`config.mk`:
```
export PLATFORM = asap7
export DESIGN_NAME = id_ex_operand_stage
export DESIGN_NICKNAME = d
export VERILOG_FILES = /design/src/rtl/id_ex_operand_stage.sv
export SDC_FILE = /design/constraint.sdc
export NUM_CORES = 1
export LEC_CHECK = 0
export BUFFER_PORTS_ARGS = -buffer_cell BUFx2_ASAP7_75t_R
export CORE_ASPECT_RATIO = 1.4
export CORE_MARGIN = 2.5
export CORE_UTILIZATION = 49
export CORNER = WC
export CTS_CLUSTER_DIAMETER = 8
export DETAILED_ROUTE_END_ITERATION = 8
export GPL_ROUTABILITY_DRIVEN = 0
export PLACE_DENSITY = 0.91
export SETUP_SLACK_MARGIN = 5.0
export SLEW_MARGIN = 25
export SYNTH_ARGS = -nofsm -noshare
export SYNTH_HDL_FRONTEND = slang
export SYNTH_SLANG_ARGS = --single-unit
```
`constraint.sdc`:
```
# times in ps, capacitances in fF
create_clock -name clk -period 390 [get_ports clk]
set_input_delay 58.5 -clock clk [delete_from_list [all_inputs] [get_ports clk]]
set_output_delay 58.5 -clock clk [all_outputs]
set_load 1 [all_outputs]
```
`src/rtl/id_ex_operand_stage.sv`:
```
// ID/EX pipeline register with MEM/WB operand forwarding feeding the ALU.
// Forwarding muxes are built only when EX_OPERAND_FWD_EN is defined; otherwise operands bypass.
module id_ex_operand_stage #(
  parameter int unsigned       DATA_W  = 32,
  parameter int unsigned       REG_AW  = 5,
  parameter int unsigned       CTRL_W  = 5,
  parameter logic [CTRL_W-1:0] ALU_ADD = CTRL_W'(2)
) (
  input  logic              clk,
  input  logic              reset,
  input  logic              stall,
  input  logic              flush,
  input  logic [DATA_W-1:0] id_rd1,
  input  logic [DATA_W-1:0] id_rd2,
  input  logic [DATA_W-1:0] id_imm,
  input  logic [REG_AW-1:0] id_rs,
  input  logic [REG_AW-1:0] id_rt,
  input  logic [REG_AW-1:0] id_write_reg,
  input  logic [CTRL_W-1:0] id_alu_control,
  input  logic              id_alu_src,
  input  logic              id_reg_write,
  input  logic              id_mem_write,
  input  logic              id_mem_to_reg,
  input  logic              mem_reg_write,
  input  logic [REG_AW-1:0] mem_write_reg,
  input  logic [DATA_W-1:0] mem_alu_result,
  input  logic              wb_reg_write,
  input  logic [REG_AW-1:0] wb_write_reg,
  input  logic [DATA_W-1:0] wb_result,
  output logic [DATA_W-1:0] src_a,
  output logic [DATA_W-1:0] src_b,
  output logic [CTRL_W-1:0] sig_alu_control,
  output logic [DATA_W-1:0] ex_write_data,
  output logic [REG_AW-1:0] ex_write_reg,
  output logic              ex_reg_write,
  output logic              ex_mem_write,
  output logic              ex_mem_to_reg
);

  typedef struct packed {
    logic [DATA_W-1:0] rd1;
    logic [DATA_W-1:0] rd2;
    logic [DATA_W-1:0] imm;
    logic [REG_AW-1:0] rs;
    logic [REG_AW-1:0] rt;
    logic [REG_AW-1:0] write_reg;
    logic [CTRL_W-1:0] alu_control;
    logic              alu_src;
    logic              reg_write;
    logic              mem_write;
    logic              mem_to_reg;
  } stage_t;

  stage_t stage_d, stage_q;
  stage_t bubble;

  // Bubble is an add of 0+0 with every side-effect control cleared.
  always_comb begin
    bubble             = '0;
    bubble.alu_control = ALU_ADD;
  end

  always_comb begin
    stage_d = stage_q;
    if (reset || flush) begin
      stage_d = bubble;
    end else if (!stall) begin
      stage_d.rd1         = id_rd1;
      stage_d.rd2         = id_rd2;
      stage_d.imm         = id_imm;
      stage_d.rs          = id_rs;
      stage_d.rt          = id_rt;
      stage_d.write_reg   = id_write_reg;
      stage_d.alu_control = id_alu_control;
      stage_d.alu_src     = id_alu_src;
      stage_d.reg_write   = id_reg_write;
      stage_d.mem_write   = id_mem_write;
      stage_d.mem_to_reg  = id_mem_to_reg;
    end
  end

  always_ff @(posedge clk) begin
    stage_q <= stage_d;
  end

  logic [DATA_W-1:0] fwd_a, fwd_b;

`ifdef EX_OPERAND_FWD_EN
  // MEM is the younger producer, so it takes precedence over WB; r0 is never forwarded.
  always_comb begin
    fwd_a = stage_q.rd1;
    if (mem_reg_write && (mem_write_reg == stage_q.rs) && (stage_q.rs != '0)) begin
      fwd_a = mem_alu_result;
    end else if (wb_reg_write && (wb_write_reg == stage_q.rs) && (stage_q.rs != '0)) begin
      fwd_a = wb_result;
    end
  end

  always_comb begin
    fwd_b = stage_q.rd2;
    if (mem_reg_write && (mem_write_reg == stage_q.rt) && (stage_q.rt != '0)) begin
      fwd_b = mem_alu_result;
    end else if (wb_reg_write && (wb_write_reg == stage_q.rt) && (stage_q.rt != '0)) begin
      fwd_b = wb_result;
    end
  end
`else
  always_comb begin
    fwd_a = stage_q.rd1;
    fwd_b = stage_q.rd2;
  end

  // Forwarding inputs are kept on the port list for drop-in compatibility.
  logic unused_fwd;
  assign unused_fwd = ^{mem_reg_write, mem_write_reg, mem_alu_result,
                        wb_reg_write, wb_write_reg, wb_result, stage_q.rs, stage_q.rt};
`endif

  always_comb begin
    src_a           = fwd_a;
    src_b           = stage_q.alu_src ? stage_q.imm : fwd_b;
    ex_write_data   = fwd_b;
    sig_alu_control = stage_q.alu_control;
    ex_write_reg    = stage_q.write_reg;
    ex_reg_write    = stage_q.reg_write;
    ex_mem_write    = stage_q.mem_write;
    ex_mem_to_reg   = stage_q.mem_to_reg;
  end

endmodule
```
==> impl_results.md, run 1 <==
- Setup ws final: -48.61 ps
- Worst slew margin: 43.90%
- Peak supply drop: 2.720 mV
- Power Total: 0.0005446 W
- Commonest non-fill, non-tap cell in the layout: BUFx2
- Clock slew at reported path FFs: 52 ps
- Post-DP HPWL: 1522 um
- # setup viols final: 32
- # DRC: 0
- Worst Clk Skew: 0 ps
- F_max: 2.280 GHz
- Synth warnings: 1
- Dpl ws: 44.70 ps
- Post-Synthesis Cells: 731
- Antenna cells: 0
- Final ANT Viol Nets: 0
- Largest net degree at the start of global routing: 111
- DRT Wirelength: 2032 um
- GRT Overall Usage: 7.156%
- Largest register FFs: 33
- Crit path time final: 438.6 ps
- Initial Util: 50.20%
- GRT overflow: 0
- Setup Crit Path Kind: flop to primary output
- Min Hold Slack: 13.51 ps
- H-tree depth: 3
- Slew @ Worst Pin: 179.5 ps
- Type of the worst min-delay path: input port to flop
- Leakage power: 1264 nW
- Layout Cells excl Fill: 875
- Initial DRC count: 150
- Crit path required time: 332 ps
- Vias: 5501
- Final #Nets: 958
- Synthesized Nets: 931
- Post-synthesis average cell area: 0.1133 um2
- Critical Path AT: 380 ps
- CTS sink count: 110
- Layout area overhead: 11.64%
- Port bufs: 222
- Vias in the first global route: 5213
- Row Count: 56
- Most frequent cells in the layout: BUFx2 (198), INVx1 (109), DFFHQNx1 (109)
- Fin. Hold Viols: 0
- Final Max Slew Viols: 0
- Post-synthesis cell type count: 13
- Die height: 20.38 um
- PD cells: 5892 nW/um2
- Seq cells post-synth: 110
- Core Area: 164.9 um2
- Drt wl/cell: 2.322 um
- Period Utilization, post-route: 112.5%
- Startpoint Class: flop
- Outcome: finished, violations left
- Num CTS Buffers: 9
- Vias per std cell: 6.287
- Die width: 15.99 um
- Nature of the critical path endpoint: primary output
- Failing checks: setup timing
- Cell area after synthesis: 82.80 um2
- Placed cells: 850
- I/O pin cnt: 309
- First-pass GRT wire length: 2900 um
- Fillers: 809
- Later-pin clock latency in the skew report: 99 ps
- CTS Buffer Depth: 2
- Post-synthesis sequential area ratio: 38.74%
- Die Area: 325.8 um2
- TritonCTS clock tree: done
- Largest Register: stage_q
- Share of cells above drive strength 1: 69.59%
- Crit-path max FO: 8
- Root buf cell: BUFx4
- RSZ-0062 raised after global routing: true
- Max Cap Viol: 0
- TritonRoute pass-1 iters: 4
-- where the power goes --
group	internal (W)	switching, W
clock network	0.0000687	0.0000931
logic	0.0000618	0.0000411
registers	0.000273	0.00000525
-- logic make-up after synthesis --
family / after synthesis / synth area share, %
buffers and inverters: 334 / 26.55
AO/OA/AOI/OAI: 142 / 19.39
flip-flops: 110 / 38.74
AND/OR/NAND/NOR: 145 / 15.32
-- cells in the mapped netlist, drive strengths merged --
| library cell | number | share of area, % |
|---|---|---|
| DFFHQN | 110 | 39 |
| OR2 | 107 | 11 |
| NAND2 | 34 | 3.6 |
| NOR2 | 2 | 0.21 |
| OA211 | 108 | 15 |
| AND2 | 2 | 0.21 |
| INV | 110 | 5.8 |
| OA21 | 33 | 4.1 |
| BUF | 224 | 21 |
| AO21 | 1 | 0.11 |
-- final cells by class --
class	instances	area [um2]	share of cell area, %
inverters	110	4.855	5.252
clock inverters	5	0.9477	1.025
repair buffers	240	19.62	21.23
multi-input cells	287	30.08	32.54
well taps	112	3.266	3.533
clock buffers	11	1.560	1.688
flip-flops and latches	110	32.11	34.73
-- routing by layer --
metal	vias up	track usage, %	routed length, um
M4	166	5.383	296
M7	-	0	0
M5	0	6.131	287
M1	2166	-	-
M2	2769	11.52	594
M6	0	0	0
M3	400	12.76	853
-- per-stage QoR --
step           util [%]  TNS, ps  cell area, um2
4_1_cts           55.60    -1573           91.71
3_3_place_gp      52.33        0           86.31
6_report          56.05    -1462           92.44
2_1_floorplan         -        0           82.80
3_5_place_dp      52.33        0           86.31
5_1_grt           56.05    -1990           92.44
-- critical path: stages (launching register included) --
cell      delay (ps)
DFFHQNx3         121
BUFx6f            42
BUFx12f           32
NAND2x1           21
OA21x2            33
BUFx3             27
-- worst paths after layout --
kind / to / depth (start not counted) / slack [ps] / start
setup / recovery: src_b[23] / 5 / -49 / stage_q[3]
hold / removal: src_a[28] / 3 / 14 / id_rd1[28]
setup reg to reg: stage_q[3] / 4 / 117 / stage_q[3]
hold reg to reg: sig_alu_control[1] / 2 / 97 / sig_alu_control[1]
-- repair_timing --
action / CTS / global route
pin swaps: 7 / 8
resized for setup: 56 / 13
gates cloned: 5 / 0
endpoints found under the hold margin: 2 / 0
hold buffers: 2 / 0
endpoints found under the setup margin: 32 / 32
setup buffers: 2 / 0
No activity file was read; power rests on OpenSTA's default activity.
==> inputs of run 2 (changes only) <==
Settings changed: BUFFER_PORTS_ARGS -buffer_cell BUFx2_ASAP7_75t_R to default, CAP_MARGIN from default to 20, CORE_UTILIZATION 49 to 63, DONT_BUFFER_PORTS from default to 1, PLACE_DENSITY 0.91 to 0.89.
==> run 2 against run 1 <==
Net effect: the run still ends with setup timing unresolved; largest power group unchanged; non-clock buffer count shrank 226; critical path type unchanged; clock-buffer cell count grew 1; first-iteration DRC count grew 10%; sequential cell count stayed put; register-to-register slack worse by 10 ps.
==> impl_results.md, run 2 (same netlist as run 1, synthesis figures left out) <==
- Leakage power: 875.9 nW (-31%)
- GRT overflow: 0 (unchanged)
- Num CTS Buffers: 9 (unchanged)
- DRT M2 WL: 512 um (-14%)
- Layout Cells excl Fill: 635 (-27%)
- TritonCTS clock tree: done
- Layout area overhead: -12.48%
- Critical-path top delay cell: DFFHQNx3
- First-pass GRT wire length: 2484 um (-14%)
- Period Utilization, post-route: 105.2% (-7.3 points)
- Peak supply drop: 2.523 mV (-7.3%)
- Failing checks: setup timing
- Worst Clk Skew: 0 ps (unchanged)
- Critical Path AT: 352 ps (-29 ps)
- Max Cap Viol: 0 (unchanged)
- Final #Nets: 732 (-24%)
- RSZ-0062 raised after global routing: true
- Root buf cell: BUFx4
- Core Area: 127.2 um2 (-23%)
- Nature of the critical path endpoint: primary output
- Share of cells above drive strength 1: 53.26% (-16 points)
- Largest register FFs: 33 (unchanged)
- Fillers: 602 (-26%)
- Crit-path cells: BUFx12f -> NAND2x1 -> OA21x2
- Port bufs: 0 (-100%)
- Drt wl/cell: 2.761 um (+19%)
- F_max: 2.438 GHz (+7.0%)
- Crit path time final: 410.1 ps (-28.51 ps)
- Cell Area, Placed: 69.30 um2 (-20%)
- H-tree depth: 3 (unchanged)
- DRT Wirelength: 1753 um (-14%)
- Fin. Hold Viols: 0 (unchanged)
- Largest Register: stage_q
- Max layer used: M5
- DR WL M3: 664 um (-22%)
- Fin Setup TNS: -497.3 ps (+964.7 ps)
- Vias per std cell: 7.150 (+14%)
- Largest net degree at the start of global routing: 114 (+2.7%)
- PD cells: 6731 nW/um2 (+14%)
- CTS Buffer Depth: 2 (unchanged)
- Row Count: 49 (-13%)
- GRT Overall Usage: 7.359% (+0.20 points)
- Crit path required time: 332 ps (about the same)
- Startpoint Class: flop
- Setup ws final: -20.10 ps (+28.51 ps)
- TritonRoute pass-1 iters: 5 (+1)
- Worst slew margin: 36.61% (-7.3 points)
- Post-DP HPWL: 1354 um (-11%)
- CTS sink count: 110 (unchanged)
- Slew @ Worst Pin: 202.9 ps (+23.35 ps)
- Clock slew at reported path FFs: 48 ps (-4 ps)
- Routed wl M4: 355 um (+20%)
- # setup viols final: 32 (unchanged)
- Buf/Inv on CP: 1 (-2)
- Die height: 18.57 um (-8.9%)
- Placed cells: 612 (-28%)
- Die width: 14.69 um (-8.1%)
- Crit-path max FO: 35 (+27)
- # DRC: 0 (unchanged)
- Type of the worst min-delay path: input port to flop
- Largest stage delay on the critical path: 132 ps (+10 ps)
- Min Hold Slack: 13.58 ps (+0.07560 ps)
- I/O pin cnt: 309 (unchanged)
- Final ANT Viol Nets: 0 (unchanged)
- Antenna cells: 0 (unchanged)
- Final Max Slew Viols: 0 (unchanged)
- Vias: 4540 (-17%)
- Crit-path leading delay family: flip-flops
- Outcome: finished, violations left
- Most frequent cells in the layout: INVx1 (109), DFFHQNx1 (109), OA211x2 (108)
- Initial Util: 65.11% (+15 points)
- Setup repair bufs after CTS: 0 (-2)
- Fin util: 56.98% (+0.94 points)
- Cell area after layout: 72.46 um2 (-22%)
- Setup Crit Path Kind: flop to primary output
- Initial DRC count: 165 (+10%)
- Die Area: 272.7 um2 (-16%)
- Vias in the first global route: 4346 (-17%)
- Later-pin clock latency in the skew report: 96 ps (-3 ps)
[run 2: cell types whose count changed in the layout (fill, tap and decap cells not counted), moves of 3 or more]
cell / before / now
NAND2x2: 23 / 4
BUFx6f: 10 / 3
BUFx12f: 5 / 2
BUFx2: 198 / 9
BUFx3: 25 / 0
INVx5: 0 / 3
NAND2x1: 11 / 30
[run 2: metrics by stage]
step / setup slack, ps / total power (W)
2_1_floorplan: 77.68 / 0.0003688
3_3_place_gp: 58.67 / 0.0003501
3_5_place_dp: 56.65 / 0.0003513
4_1_cts: -24.13 / 0.0004897
5_1_grt: -36.65 / 0.0005010
6_report: -20.10 / 0.0004877
[run 2: report_power, final]
group          switching (W)  leakage, nW   total, W  internal [W]
Combinational      0.0000286          548  0.0000635     0.0000344
Sequential        0.00000461          295   0.000278      0.000273
Clock              0.0000869         32.4   0.000146     0.0000590
[run 2: layout make-up]
type	instances	area [um2]	area share [%]
Clock inverter	4	0.6269	0.8652
Multi-Input combinational cell	287	28.97	39.98
Inverter	110	4.841	6.680
Tap cell	98	2.858	3.944
Timing Repair Buffer	14	1.618	2.233
Clock buffer	12	1.443	1.992
Sequential cell	110	32.11	44.31
[run 2: what timing repair did]
| action | 4_1_cts | 5_1_grt |
|---|---|---|
| cloned | 0 | 0 |
| endpoints found under the hold margin | 3 | 0 |
| gates resized for setup | 14 | 2 |
| pin swaps | 0 | 1 |
| hold buffers | 7 | 0 |
| endpoints found under the setup margin | 32 | 32 |
[run 2: worst paths after layout]
check                            startpoint                end  slack (ps)  cells past startpoint
worst min register to register  stage_q[53]        stage_q[53]         113                      2
worst max register to register   stage_q[3]         stage_q[3]         107                      4
worst max-delay path             stage_q[3]          src_b[19]         -20                      3
worst min-delay path             id_rd2[27]  ex_write_data[27]          14                      2
[run 2: routing by layer]
metal | GRT usage [%] | vias up
M7 | 0 | -
M6 | 0 | 0
M5 | 5.646 | 0
M4 | 6.984 | 133
M3 | 11.79 | 422
M2 | 12.73 | 2271
M1 | - | 1714
==> inputs of run 3 (changes only) <==
Settings changed: CORE_ASPECT_RATIO 1.4 to 1.2.
==> run 3 against run 2 <==
Net effect: cell area down 0.93%; combinational power hardly changed; sequential power is essentially flat; the run still ends with setup timing unresolved; clock-buffer cell count increased by 4; worst hold slack worse by 1.8 ps; power shrank 2.4%; non-clock buffer count is the same; worst setup slack worse by 5.1 ps; first-iteration DRC count is 9.1% higher; largest power group unchanged; global-route usage barely moved; clock skew stayed put.
==> impl_results.md, run 3 (same netlist as run 1, synthesis figures left out) <==
- Outcome: finished, violations left
- Failing checks: setup timing
- Peak supply drop: 2.684 mV (+6.4%)
- Crit-path max FO: 20 (-43%)
- Core Area: 126.6 um2 (-0.42%)
- Sw Share: 23.36% (-1.3 points)
- Setup Crit Path Kind: flop to primary output
- Startpoint Class: flop
- Largest Register: stage_q
- TritonCTS clock tree: done
- Die width: 15.47 um (+5.3%)
- DRT M2 WL: 536 um (+4.7%)
- Antenna cells: 0 (unchanged)
- I/O pin cnt: 309 (unchanged)
- Worst slew margin: 47.16% (+11 points)
- Root buf cell: BUFx4
- Post-DP HPWL: 1339 um (-1.1%)
- Final Max Slew Viols: 0 (unchanged)
- Nature of the critical path endpoint: primary output
- Period Utilization, post-route: 106.5% (+1.3 points)
- Crit path time final: 415.2 ps (+5.149 ps)
- Fin util: 56.70% (-0.29 points)
- Vias: 4621 (+1.8%)
- Final #Nets: 732 (unchanged)
- Slew @ Worst Pin: 169.1 ps (-33.77 ps)
- PD cells: 6629 nW/um2 (-1.5%)
- Fin. Hold Viols: 0 (unchanged)
- Critical Path AT: 357 ps (+5 ps)
- Drt wl/cell: 2.781 um (+0.76%)
- Num CTS Buffers: 9 (unchanged)
- Worst Clk Skew: 0 ps (unchanged)
- F_max: 2.408 GHz (-1.2%)
- Vias per std cell: 7.370 (+3.1%)
- Die Area: 271.5 um2 (-0.43%)
- Port bufs: 0 (unchanged)
- Final ANT Viol Nets: 0 (unchanged)
- Share of cells above drive strength 1: 52.70% (-0.56 points)
- Max Cap Viol: 0 (unchanged)
- First-pass GRT wire length: 2465 um (-0.76%)
- Die height: 17.56 um (-5.4%)
- Vias in the first global route: 4256 (-2.1%)
- Leakage power: 870.9 nW (-0.57%)
- Setup ws final: -25.24 ps (-5.149 ps)
- Comb pwr share: 13.3% (+0.3 points)
- DR WL M3: 632 um (-4.8%)
- GRT overflow: 0 (unchanged)
- DRT Wirelength: 1744 um (-0.51%)
- CTS sink count: 110 (unchanged)
- Initial DRC count: 180 (+9.1%)
- Net Sw Power: 0.0001112 W (-7.5%)
- # DRC: 0 (unchanged)
- Most frequent cells in the layout: INVx1 (109), DFFHQNx1 (109), OA211x2 (108)
- CTS Buffer Depth: 2 (unchanged)
- Largest net degree at the start of global routing: 114 (unchanged)
- Row Count: 45 (-8.2%)
- GRT Overall Usage: 7.336% (-0.023 points)
- Largest register FFs: 33 (unchanged)
- Clock Power Share: 28.2% (-1.7 points)
- Clock slew at reported path FFs: 46 ps (-2 ps)
- # setup viols final: 32 (unchanged)
- Crit path required time: 332 ps (about the same)
- Layout area overhead: -13.29%
- Routed wl M4: 367 um (+3.4%)
- Type of the worst min-delay path: input port to flop
- H-tree depth: 3 (unchanged)
- Setup repair bufs after CTS: 0 (unchanged)
- Min Hold Slack: 11.81 ps (-1.777 ps)
- Sequential share of power: 58.5% (+1.5 points)
- Later-pin clock latency in the skew report: 97 ps (about the same)
- Initial Util: 65.39% (+0.28 points)
- TritonRoute pass-1 iters: 4 (-1)
- Cell internal pwr: 0.0003639 W (-0.76%)
- RSZ-0062 raised after global routing: true
[run 3: layer usage]
layer / up-vias / global-route usage [%] / part of all wire [%]
M1: 1714 / - / -
M2: 2316 / 12.78 / 31
M3: 448 / 11.25 / 36
M4: 139 / 7.386 / 21
M5: 4 / 5.621 / 12
M6: 0 / 0 / 0
M7: - / 0 / 0
[run 3: cell type report]
class	instances	area [um2]
timing repair buffer	14	1.779
tap	90	2.624
fill	603	54.84
multi-input combinational	287	28.80
clock buffer	16	1.648
sequential	110	32.11
inverter	110	4.841
[run 3: path summary, 6_finish.rpt]
path	from	to	slack, ps	cells after the start
worst max-delay path	stage_q[3]	src_b[18]	-25	3
worst min-delay path	stall	stage_q[3]	12	2
worst max register to register	stage_q[3]	stage_q[3]	108	4
worst min register to register	stage_q[24]	stage_q[24]	113	2
[run 3: power groups by stage]
stage               Sequential [W]  Clock (W)  Combinational (W)
CTS                       0.000278   0.000136          0.0000634
detailed placement        0.000289          0          0.0000617
global route              0.000279   0.000143          0.0000669
global placement          0.000289          0          0.0000607
floorplan                 0.000289          0          0.0000801
finish                    0.000278   0.000134          0.0000632
[run 3: what timing repair did]
action	4_1_cts	5_1_grt
endpoints found under the setup margin	32	32
cloned	0	1
gates resized for setup	9	2
pin swaps	0	0
hold endpoints to repair	3	0
hold buffers	7	0
[run 3: per-stage QoR]
step | total power [W] | TNS [ps] | instances | cell area, um2 | setup WS, ps
floorplan | 0.0003688 | 0 | 731 | 82.80 | 77.68
global placement | 0.0003498 | 0 | 603 | 69.02 | 69.26
detailed placement | 0.0003509 | 0 | 603 | 69.02 | 68.90
CTS | 0.0004774 | -508.5 | 626 | 71.50 | -22.64
global route | 0.0004888 | -1060 | 627 | 71.79 | -38.24
finish | 0.0004759 | -650.3 | 627 | 71.79 | -25.24
[run 3: critical path: stages, from the launching register on]
cell,delay (ps)
DFFHQNx3,136
BUFx16f,52
NAND2x1,26
OA21x2,36
